$ cat src/rtl/wb_pkg.sv
// Shared codes for the writeback select stage: source selects, load kinds, FSM states.
// Latency: n/a (declarations only).
// Backpressure: n/a.
package wb_pkg;

  localparam logic [2:0] SEL_LINK = 3'b001;
  localparam logic [2:0] SEL_MEM  = 3'b010;
  localparam logic [2:0] SEL_CP0  = 3'b011;
  localparam logic [2:0] SEL_HI   = 3'b100;
  localparam logic [2:0] SEL_LO   = 3'b101;
  localparam logic [2:0] SEL_ALU  = 3'b110;

  localparam logic [2:0] LD_LW  = 3'b000;
  localparam logic [2:0] LD_LB  = 3'b001;
  localparam logic [2:0] LD_LBU = 3'b010;
  localparam logic [2:0] LD_LH  = 3'b011;
  localparam logic [2:0] LD_LHU = 3'b100;

  typedef enum logic {
    IDLE = 1'b0,
    WAIT = 1'b1
  } wb_state_t;

  // Everything about a stalled HI/LO read except the destination index.
  typedef struct packed {
    logic [2:0] sel;
    logic       wen;
  } hold_t;

  function automatic logic is_hilo(input logic [2:0] s);
    return (s == SEL_HI) || (s == SEL_LO);
  endfunction

endpackage

$ cat src/rtl/wb_load_ext.sv
// Little-endian sub-word load aligner and sign/zero extender.
// Latency: combinational.
// Backpressure: none.
module wb_load_ext
  import wb_pkg::*;
#(
  parameter int DATA_W = 32
) (
  input  logic [DATA_W-1:0] dm_out,
  input  logic [2:0]        ld_type,
  input  logic [1:0]        addr_lo,
  output logic [DATA_W-1:0] ld_d
);

  logic [7:0]  byte_d;
  logic [15:0] half_d;

  assign byte_d = dm_out[{addr_lo, 3'b000} +: 8];
  // Halves are always naturally aligned, so the low address bit is ignored.
  assign half_d = dm_out[{addr_lo[1], 4'b0000} +: 16];

  always_comb begin
    ld_d = dm_out;
    case (ld_type)
      LD_LB:   ld_d = {{(DATA_W-8){byte_d[7]}}, byte_d};
      LD_LBU:  ld_d = {{(DATA_W-8){1'b0}}, byte_d};
      LD_LH:   ld_d = {{(DATA_W-16){half_d[15]}}, half_d};
      LD_LHU:  ld_d = {{(DATA_W-16){1'b0}}, half_d};
      default: ld_d = dm_out;
    endcase
  end

endmodule

$ cat src/rtl/wb_select_pipe.sv
// Writeback data select: muxes ALU/link/mem/CP0/HI/LO into a registered GPR write port.
// Latency: 1 cycle; HI/LO reads wait in WAIT until muldiv_busy drops (in_ready=0 there).
// Backpressure: in_ready low only while WAIT; WB_LOAD_EXT_EN enables sub-word load extension.
module wb_select_pipe
  import wb_pkg::*;
#(
  parameter int DATA_W      = 32,
  parameter int REG_AW      = 5,
  parameter int PC_LINK_OFS = 8
) (
  input  logic              clk,
  input  logic              rst_n,
  input  logic              flush,
  input  logic              in_valid,
  output logic              in_ready,
  input  logic [2:0]        sel,
  input  logic              wen_in,
  input  logic [REG_AW-1:0] wr_num,
  input  logic [DATA_W-1:0] alu_r,
  input  logic [DATA_W-1:0] pc,
  input  logic [DATA_W-1:0] dm_out,
  input  logic [2:0]        ld_type,
  input  logic [1:0]        addr_lo,
  input  logic [DATA_W-1:0] cp0_d,
  input  logic [DATA_W-1:0] hi,
  input  logic [DATA_W-1:0] lo,
  input  logic              muldiv_busy,
  output logic              reg_we,
  output logic [REG_AW-1:0] reg_wnum,
  output logic [DATA_W-1:0] reg_din
);

  wb_state_t         state;
  hold_t             hold;
  logic [REG_AW-1:0] hold_wnum;

  logic              accept;
  logic [DATA_W-1:0] mem_d;
  logic [DATA_W-1:0] link_d;
  logic [DATA_W-1:0] src_d;
  logic [DATA_W-1:0] held_hilo_d;

  assign in_ready = (state == IDLE);
  assign accept   = in_valid & in_ready & ~flush;

`ifdef WB_LOAD_EXT_EN
  wb_load_ext #(
    .DATA_W (DATA_W)
  ) u_load_ext (
    .dm_out  (dm_out),
    .ld_type (ld_type),
    .addr_lo (addr_lo),
    .ld_d    (mem_d)
  );
`else
  logic unused_ld;
  assign mem_d     = dm_out;
  assign unused_ld = ^{ld_type, addr_lo};
`endif

  // Link address wraps silently at 2^DATA_W.
  assign link_d = pc + DATA_W'(PC_LINK_OFS);

  always_comb begin
    src_d = '0;
    case (sel)
      SEL_ALU:  src_d = alu_r;
      SEL_LINK: src_d = link_d;
      SEL_MEM:  src_d = mem_d;
      SEL_CP0:  src_d = cp0_d;
      SEL_HI:   src_d = hi;
      SEL_LO:   src_d = lo;
      default:  src_d = '0;
    endcase
  end

  // A stalled read samples HI/LO live on the cycle busy drops, not at accept.
  assign held_hilo_d = (hold.sel == SEL_HI) ? hi : lo;

  always_ff @(posedge clk or negedge rst_n) begin
    if (!rst_n) begin
      state     <= IDLE;
      hold      <= '0;
      hold_wnum <= '0;
      reg_we    <= 1'b0;
      reg_wnum  <= '0;
      reg_din   <= '0;
    end else begin
      reg_we <= 1'b0;
      case (state)
        IDLE: begin
          if (accept) begin
            if (is_hilo(sel) && muldiv_busy) begin
              hold.sel  <= sel;
              hold.wen  <= wen_in;
              hold_wnum <= wr_num;
              state     <= WAIT;
            end else if (wen_in && (wr_num != '0)) begin
              reg_we   <= 1'b1;
              reg_wnum <= wr_num;
              reg_din  <= src_d;
            end
          end
        end
        WAIT: begin
          if (flush) begin
            state <= IDLE;
          end else if (!muldiv_busy) begin
            if (hold.wen && (hold_wnum != '0)) begin
              reg_we   <= 1'b1;
              reg_wnum <= hold_wnum;
              reg_din  <= held_hilo_d;
            end
            state <= IDLE;
          end
        end
        default: state <= IDLE;
      endcase
    end
  end

endmodule

$ cat config.mk
export PLATFORM = ihp-sg13g2
export DESIGN_NAME = wb_select_pipe
export DESIGN_NICKNAME = d
export VERILOG_FILES = /design/src/rtl/wb_pkg.sv /design/src/rtl/wb_load_ext.sv /design/src/rtl/wb_select_pipe.sv
export SDC_FILE = /design/constraint.sdc
export NUM_CORES = 1
export LEC_CHECK = 0
export BUFFER_PORTS_ARGS = -buffer_cell sg13g2_buf_2
export CAP_MARGIN = 20
export CORE_UTILIZATION = 53
export DETAILED_ROUTE_END_ITERATION = 8
export PLACE_DENSITY = 0.93
export SYNTH_ARGS = -nofsm -noshare
export SYNTH_HDL_FRONTEND = slang
export SYNTH_HIERARCHICAL = 1
export SYNTH_SLANG_ARGS = --single-unit
$ cat constraint.sdc
create_clock -name clk -period 2.1 [get_ports clk]
set_clock_uncertainty 0.1 [all_clocks]
set_input_delay 0.21 -clock clk [delete_from_list [all_inputs] [get_ports clk]]
set_output_delay 0.21 -clock clk [all_outputs]
set_load 0.01 [all_outputs]
==> metrics, run 1 <==
CP max stage cell=nand2_1; commonest non-fill, non-tap cells in the layout=buf_2, buf_1, o21ai_1; Leakage=about 350 nW; CTS tree=built; HPWL Detailed=around 24000 um; Hold WC Path Type=in2async; required time of the critical path=2.10 ns; Compound-Gate Fraction of Synth Area=0.243; Buffers & Inverters on Critical Path=3; Die Height=~160 um; Mapped Nets=about 800; largest net degree at the start of global routing=9; Post-Syn Area=slightly above 8000 um2; Worst path most repeated cell=buf_1; max-fanout violation count=0; CP Data Arrival Time=around 1.8 ns; R2R setup slack=0.34 ns; Ys Warns=3; Via Count=about 5800; CP Max Fanout=8; Metal2 Wirelength=roughly 13000 um; CTS Buf Count=9; Initial Util=0.541; # port buffers=approximately 240; # H-tree levels=3; routed wire length=27500 um; DRC viols=0; critical path startpoint category=register; # nets final=between 1000 and 1500; simple-gate share of the synthesized area=0.189; status=finished clean; WL Metal4=about 2600 um; FF+latch count, synth=between 40 and 50; final setup fails=0; Final ANT Viol Nets=0; Root Buffer=buf_4; final RePlAce weighted congestion=between 0.6 and 0.7; kind of critical path=reg2reg; Fin. Hold Viols=0; CTS sink count=48; DIE AREA=around 25000 um2; power density cells=between 200 and 300 nW/um2; CP Capture Type=register; layout cell share with drive strength beyond 1=0.309; Least-Margin Pin Slew=around 0.50 ns; commonest non-fill, non-tap cell in the layout=buf_2; Slew HR=0.802; crit-path cells=buf_1 -> nor4_1 -> a221oi_1 -> nand2_1 -> inv_2 -> buf_1 -> nand4_1 -> o21ai_1 -> a21oi_1; maximum VDD drop=8.57 mV; Final Critical Period=between 1.5 and 2 ns; cts repair resizes=0; core area=14900 um2; first-pass GRT wire length=40200 um; period utilisation layout=0.840; initial antenna violation count=0; tap cells=0; XOR/XNOR Fraction of Synth Area=0.0505; Distinct cells, synth=30; unrepaired setup endpoints after global routing=false; worst skew pair latency=~0.22 ns; Max clock buf depth=2; setup bufs post-CTS=0; total power draw=~0.0028 W; DR iter-0 viols=roughly 450; n_diodes=0; Layout area overhead=29.3%; Syn Inst Count=569; overall routing resource usage=0.144; Metal3 wire len=between 10000 and 15000 um; proportion of synthesized area in mux cells=0.151; Die X=between 150 and 200 um; Detailed Routing Iterations Pass 1=5; largest family of logic cells by synthesized area=compound AO/OA/AOI/OAI gates; crit-path max cell delay=around 0.25 ns; Routed WL per cell=~32 um; Vias per Instance=roughly 7; Synth Area per Inst=about 14 um2; r2r startpoint=state; R2R depth=9; final-report max-slew violation count=0; Clk pin slew, worst setup/hold paths=0.05 ns; I/O pins=250; fmax=between 500 and 600 MHz; Crit path max-delay family=buffers and inverters; hold buffer count at cts=0; RR Endpoint=reg_din[29]; grt total ovfl=0; vias in the first global route=roughly 5600; post-synthesis sequential area ratio=0.292; Setup TNS Final=0 ns; max_cap viols=0; cell row count=32
## layout make-up
class | count | area, um2
multi-input combinational | 461 | 5100
clock buffer | 9 | 131
fill | 751 | 4460
timing repair buffer | 320 | 2770
inverter | 8 | 45.4
sequential | 48 | 2350
## power by group
| part | internal, W | total [W] | switching (W) |
|---|---|---|---|
| combinational | 0.000427 | 0.000873 | 0.000446 |
| sequential | 0.00147 | 0.00154 | 0.0000721 |
| clock | 0.000158 | 0.000362 | 0.000204 |
| total | 0.00206 | 0.00278 | 0.000721 |
## registers in the layout (all words and copies together), names as in the netlist
register	flops
hold	4
state	1
reg_wnum	5
hold_wnum	5
reg_we	1
reg_din	32
## how the worst max path moves through the flow
| stage | slack, ns | from | cells after the start | endpoint |
|---|---|---|---|---|
| global route | 0.21 | state | 9 | reg_din[29] |
| finish | 0.34 | state | 9 | reg_din[29] |
| CTS | 0.35 | state | 9 | reg_din[29] |
| global placement | 0.39 | sel[1] | 7 | reg_din[6] |
| floorplan | 0.66 | pc[3] | 9 | reg_din[28] |
| detailed placement | 0.34 | pc[3] | 8 | reg_din[31] |
## stage by stage
stage | setup WS, ns | instance area (um2) | utilization | cells | hold slack, ns
6_report | 0.336 | 10400 | 0.700 | 846 | 0.0738
5_1_grt | 0.206 | 10400 | 0.700 | 846 | 0.0507
4_1_cts | 0.347 | 10400 | 0.700 | 846 | 0.0621
3_5_place_dp | 0.338 | 10300 | 0.691 | 837 | 0.170
3_3_place_gp | 0.386 | 10300 | 0.691 | 837 | 0.163
2_1_floorplan | 0.664 | 8050 | - | 569 | 0.155
## layer usage
metal	vias to the layer above	global-route usage	part of all wire
Metal2	2688	0.367	0.49
Metal5	-	0	0.0018
Metal3	397	0.211	0.42
Metal4	6	0.0180	0.096
Metal1	2676	-	-
## cells in the mapped netlist
master	instances	area share
o21ai_1	71	0.080
nand2_1	68	0.061
mux2_1	66	0.15
a21oi_1	52	0.059
dfrbpq_1	48	0.29
a22oi_1	36	0.049
buf_1	32	0.029
and2_1	24	0.027
a221oi_1	23	0.041
xnor2_1	20	0.036
nor2_1	17	0.015
nand4_1	15	0.020
nand3_1	13	0.015
nand2b_1	11	0.012
a21o_1	9	0.014
buf_2	9	0.010
buf_8	8	0.023
nor2b_1	8	0.0090
xor2_1	8	0.014
inv_1	7	0.0047
nor3_1	5	0.0056
and4_1	4	0.0072
nor4_1	4	0.0054
buf_4	3	0.0054
and3_1	2	0.0032
nand3b_1	2	0.0032
and4_2	1	0.0020
inv_2	1	0.00090
mux2_2	1	0.0025
nor4_2	1	0.0027
## logic make-up (layout without fill, tap and decap cells)
logic type,Yosys count,after routing
XOR/XNOR,28,28
flip-flops,48,48
AO/OA/AOI/OAI,191,191
buffers and inverters,60,337
AND/OR/NAND/NOR,175,175
multiplexers,67,67
(Power assumes the default switching activity.)
==> inputs of run 2 (changes only) <==
Settings changed: ABC_AREA set to 1, CORE_UTILIZATION 53 to 43, PLACE_DENSITY 0.93 to 0.83.
Clock period 2.1 ns to 1.6 ns, I/O delays scaled along.
==> metrics, run 2 <==
final RePlAce weighted congestion=0.616 (+2.4%); # port buffers=244 (unchanged); Die Height=164 um (+3.7%); # H-tree levels=3 (unchanged); Via Count=5509 (-4.5%); CP Max Fanout=3 (-5); n_diodes=0 (unchanged); CP Capture Type=register; worst skew pair latency=0.24 ns (+0.02 ns); Most flops, register=reg_din; kind of critical path=in2reg; period utilisation layout=1.14; Initial Util=0.447 (-0.0944); cell row count=33 (+3.1%); most frequent cells after synthesis=nand2_1, inv_1, a22oi_1, a21oi_1; power density cells=333 nW/um2 (+25%); I/O pins=250 (unchanged); initial antenna violation count=0 (unchanged); Layout area overhead=44.0%; required time of the critical path=1.61 ns (-0.49 ns); Max clock buf depth=2 (unchanged); Synth Area per Inst=12.1 um2 (-15%); commonest non-fill, non-tap cell in the layout=buf_2; commonest non-fill, non-tap cells in the layout=buf_2, buf_1, nand2_1; failing checks=setup timing; CTS Buf Count=9 (unchanged); top-count cell post-synth=nand2_1; DR iter-0 viols=363 (-18%); FF+latch count, synth=48 (unchanged); Post-Syn Area=7170 um2 (-11%); Fin. Hold Viols=0 (unchanged); critical path startpoint category=input pin; layout cell share with drive strength beyond 1=0.319 (+0.0110); Mapped Nets=806 (+3.3%); Setup TNS Final=-1.48 ns (-1.48 ns); Slew HR=0.905 (+0.103); cell taking the most area after synthesis=dfrbpq_1; Vias per Instance=5.87 (-14%); Syn Inst Count=595 (+4.6%); Ys Warns=3 (unchanged); Post-Layout Cell Count=939 (+11%); maximum VDD drop=8.22 mV (-4.1%); Metal3 wire len=11200 um (-1.8%); final-report max-slew violation count=0 (unchanged); Detailed Routing Iterations Pass 1=5 (unchanged); vias in the first global route=5434 (-3.0%); max_cap viols=0 (unchanged); Clk pin slew, worst setup/hold paths=0.05 ns (about the same); Distinct cells, synth=25 (-17%); hold slack=0.0246 ns (-0.0492 ns); overall routing resource usage=0.123 (-0.0208); main area contributors after synthesis=dfrbpq_1, a22oi_1, nand2_1; core area=16000 um2 (+8.0%); # nets final=1152 (+8.8%); max-fanout violation count=0 (unchanged); first-pass GRT wire length=37300 um (-7.3%); WL Metal4=1440 um (-46%); Root Buffer=buf_4; Hold WC Path Type=in2reg; routed wire length=25400 um (-7.6%); Main synth FF type=dfrbpq_1; Final Critical Period=about 1.8 ns; fmax=between 500 and 600 MHz; tap cells=0 (unchanged); unrepaired setup endpoints after global routing=true; DIE AREA=26900 um2 (+7.6%); Synth top area share=0.328 (+0.0357); dpl cell area=9940 um2 (-3.2%); Fillers=914 (+22%); Leakage=410 nW (+19%); CTS tree=built; fin area=10300 um2 (-0.72%); DRC viols=0 (unchanged); status=complete, but fails checks; placed insts=910 (+8.7%); post-synthesis sequential area ratio=0.328 (+0.0357); Die X=164 um (+3.7%); biggest regs=reg_din: 32 flops, hold_wnum: 5 flops, reg_wnum: 5 flops; Least-Margin Pin Slew=0.237 ns (-0.259 ns); Final ANT Viol Nets=0 (unchanged); Routed WL per cell=27.0 um (-17%); CP Data Arrival Time=1.84 ns (+0.07 ns); Metal2 Wirelength=12700 um (-4.7%); final setup fails=9 (+9); max reg flops=32 (unchanged); grt total ovfl=0 (unchanged); CTS sink count=48 (unchanged); total power draw=0.00344 W (+24%); Final Worst Setup Slack=-0.223 ns (-0.559 ns); largest net degree at the start of global routing=9 (unchanged); HPWL Detailed=21100 um (-11%)
==> run 2: cell count changes after synthesis, moves of 9 or more <==
cell,previous run,this run
xnor2_1,20,0
a221oi_1,23,5
nand2_1,68,91
mux2_1,66,16
nand3_1,13,38
a22oi_1,36,75
inv_1,7,83
o21ai_1,71,48
buf_2,9,0
nand4_1,15,25
and2_1,24,2
==> run 2: metal layers <==
metal / vias up / GRT usage / share of wire
Metal5: - / 0 / 0
Metal1: 2808 / - / -
Metal2: 2492 / 0.313 / 0.50
Metal3: 209 / 0.190 / 0.44
Metal4: 0 / 0.00357 / 0.057
==> run 2: critical path, stage by stage <==
cell and delay [ns]:
buf_16 0.05, nand2_2 0.06, nor3_2 0.12, nand4_1 0.17
nor3_2 0.11, nand4_1 0.15, nor3_2 0.11, nand4_1 0.16
nor3_2 0.14, nand3_1 0.14, nor3_2 0.12, nand2_2 0.08
nand2_2 0.04, nand3_1 0.07, nand2_1 0.05, nand2_2 0.05
a21oi_2 0.06
==> run 2: worst paths after layout <==
path	start	to	slack, ns	cells after the start
min reg2reg	hold[2]	hold[2]	0.18	1
max	pc[4]	reg_din[31]	-0.22	17
max in group asynchronous	rst_n	reg_din[30]	0.93	3
max reg2reg	state	reg_din[27]	0.14	9
min in group asynchronous	rst_n	reg_din[19]	0.08	1
min	muldiv_busy	state	0.02	3
==> run 2: final cells by class <==
class | count | area (um2) | area share
multi-input combinational | 423 | 4100 | 0.397
timing repair buffer | 376 | 3290 | 0.318
sequential | 48 | 2350 | 0.228
inverter | 83 | 463 | 0.0448
clock buffer | 9 | 131 | 0.0126
==> run 2: kinds of logic after synthesis <==
group	count (synthesis)	synth area share
simple gates	221	0.265
buf+inv	124	0.107
compound gates	186	0.260
flops	48	0.328
mux	16	0.0405
==> run 2: metrics by stage <==
stage          setup slack, ns  utilization
2_1_floorplan           -0.489            -
3_3_place_gp            -0.436        0.620
3_5_place_dp            -0.519        0.620
4_1_cts                 -0.191        0.640
5_1_grt                 -0.436        0.644
6_report                -0.223        0.644
==> run 2: where the power goes <==
part           internal (W)  switching, W  total, W
clock              0.000208      0.000286  0.000494
combinational      0.000469      0.000493  0.000962
sequential          0.00191     0.0000757   0.00198
total               0.00258      0.000855   0.00344
==> run 2: timing repair <==
item                       CTS  global route
hold buffers                 0             1
resized for setup            7            12
setup endpoints to repair    9            21
cloned                       0             0
pin swaps                    8             8
setup buffers               18            11
hold endpoints to repair     0             1
==> inputs of run 3 (changes only) <==
Settings changed: BUFFER_PORTS_ARGS -buffer_cell sg13g2_buf_2 to -buffer_cell sg13g2_buf_1.
==> metrics, run 3 (synthesized netlist as in run 2, its figures left out) <==
HPWL Detailed=21000 um (-0.45%); Final ANT Viol Nets=0 (unchanged); DRC viols=0 (unchanged); commonest non-fill, non-tap cells in the layout=buf_1, nand2_1, a22oi_1; routed wire length=25000 um (-1.6%); Vias per Instance=6.02 (+2.6%); vias in the first global route=5705 (+5.0%); power density cells=331 nW/um2 (-0.48%); failing checks=setup timing; Least-Margin Pin Slew=0.223 ns (-0.0135 ns); tap cells=0 (unchanged); status=complete, but fails checks; CP Capture Type=register; max reg flops=32 (unchanged); grt total ovfl=0 (unchanged); Detailed Routing Iterations Pass 1=4 (-1); Die X=164 um (unchanged); CP Data Arrival Time=1.99 ns (+0.15 ns); fin area=10000 um2 (-2.8%); area of the multi-input gates=4100 um2 (+0.18%); layout cell share with drive strength beyond 1=0.0827 (-0.237); core area=16000 um2 (unchanged); commonest non-fill, non-tap cell in the layout=buf_1; Most flops, register=reg_din; unrepaired setup endpoints after global routing=true; Via Count=5676 (+3.0%); worst skew pair latency=0.23 ns (about the same); dpl cell area=9640 um2 (-3.1%); Leakage=419 nW (+2.2%); Register Area=2350 um2 (unchanged); max-fanout violation count=0 (unchanged); Layout area overhead=40.0%; I/O pins=250 (unchanged); Fin. Hold Viols=0 (unchanged); CTS Buf Count=9 (unchanged); overall routing resource usage=0.124 (+0.000523); hold buffer count at cts=0 (unchanged); Final Critical Period=1.98 ns (+0.154 ns); Clk pin slew, worst setup/hold paths=0.05 ns (about the same); fmax=506 MHz (-7.8%); # nets final=1156 (+0.35%); final-report max-slew violation count=0 (unchanged); Root Buffer=buf_4; kind of critical path=in2reg; cell row count=33 (unchanged); Initial Util=0.447 (unchanged); Hold WC Path Type=in2reg; n_diodes=0 (unchanged); maximum VDD drop=10.1 mV (+23%); final RePlAce weighted congestion=0.636 (+3.1%); first-pass GRT wire length=37600 um (+1.0%); Max clock buf depth=2 (unchanged); initial antenna violation count=0 (unchanged); Final Worst Setup Slack=-0.377 ns (-0.154 ns); Routed WL per cell=26.5 um (-2.0%); Slew HR=0.911 (+0.00540); final setup fails=12 (+3); Die Height=164 um (unchanged); CTS tree=built; Place WS=-0.577 ns (-0.0573 ns); required time of the critical path=1.61 ns (about the same); biggest regs=reg_din: 32 flops, hold_wnum: 5 flops, reg_wnum: 5 flops; CP Max Fanout=3 (unchanged); DIE AREA=26900 um2 (unchanged); DR iter-0 viols=381 (+5.0%); max_cap viols=0 (unchanged); CTS sink count=48 (unchanged); period utilisation layout=1.24 (+0.0961); # port buffers=244 (unchanged); largest net degree at the start of global routing=9 (unchanged); critical path startpoint category=input pin; # H-tree levels=3 (unchanged); Fillers=923 (+0.98%)
[run 3: changes by cell type in the layout (fill, tap and decap cells not counted), moves of 3 or more]
cell	previous run	this run
buf_1	112	344
buf_2	257	24
buf_8	1	7
inv_1	77	73
inv_2	6	9
[run 3: worst max-delay path, stage by stage]
cell and delay [ns]:
buf_16 0.05, nand2_2 0.06, nor3_2 0.10, nand4_1 0.13, buf_2 0.12, nor3_2 0.09
nand4_1 0.16, nor3_2 0.14, nand4_1 0.21, nor3_2 0.14, nand2_2 0.08, nor2_2 0.06
buf_2 0.09, nand2b_1 0.07, nand2_1 0.04, nand3_1 0.09, nand3_1 0.06, nand2_1 0.05
a22oi_1 0.07
[run 3: worst paths after layout]
path                              from            to  slack (ns)  cells after the start
setup / recovery                 pc[4]   reg_din[29]       -0.38                     19
max in group asynchronous        rst_n    reg_din[1]        0.86                      3
min in group asynchronous        rst_n    reg_din[7]        0.21                      2
setup reg to reg                 state   reg_din[19]        0.13                      9
hold reg to reg            reg_din[14]   reg_din[14]        0.19                      2
hold / removal               wr_num[2]  hold_wnum[2]        0.01                      3
[run 3: report_power, final]
group | internal [W] | switching, W
combinational | 0.000389 | 0.000488
clock | 0.000207 | 0.000260
sequential | 0.00191 | 0.0000745
[run 3: metal layers]
| metal | global-route usage | wire length [um] | up-vias |
|---|---|---|---|
| Metal1 | - | - | 2826 |
| Metal2 | 0.314 | 12200 | 2574 |
| Metal3 | 0.190 | 11000 | 276 |
| Metal4 | 0.00408 | 1670 | 0 |
| Metal5 | 0 | 0 | - |
[run 3: cell type report]
cell class,instances,share of cell area
repair buffers,380,0.297
clock buffers,9,0.0130
inverters,83,0.0472
multi-input cells,423,0.409
flip-flops and latches,48,0.234
[run 3: repair_timing]
item	CTS	global route
endpoints found under the hold margin	0	0
resized for setup	13	24
pin swaps	16	20
setup buffers	46	8
endpoints found under the setup margin	9	31
[run 3: through the flow]
stage | cells | utilization | hold slack [ns] | power [W] | setup TNS (ns)
after floorplan | 595 | - | 0.157 | 0.00242 | -3.17
after global placement | 916 | 0.601 | 0.172 | 0.00284 | -4.52
after detailed placement | 916 | 0.601 | 0.179 | 0.00286 | -6.01
after CTS | 968 | 0.633 | 0.00613 | 0.00334 | -3.57
after global routing | 943 | 0.626 | 0.00892 | 0.00350 | -4.33
final | 943 | 0.626 | 0.0149 | 0.00333 | -2.87
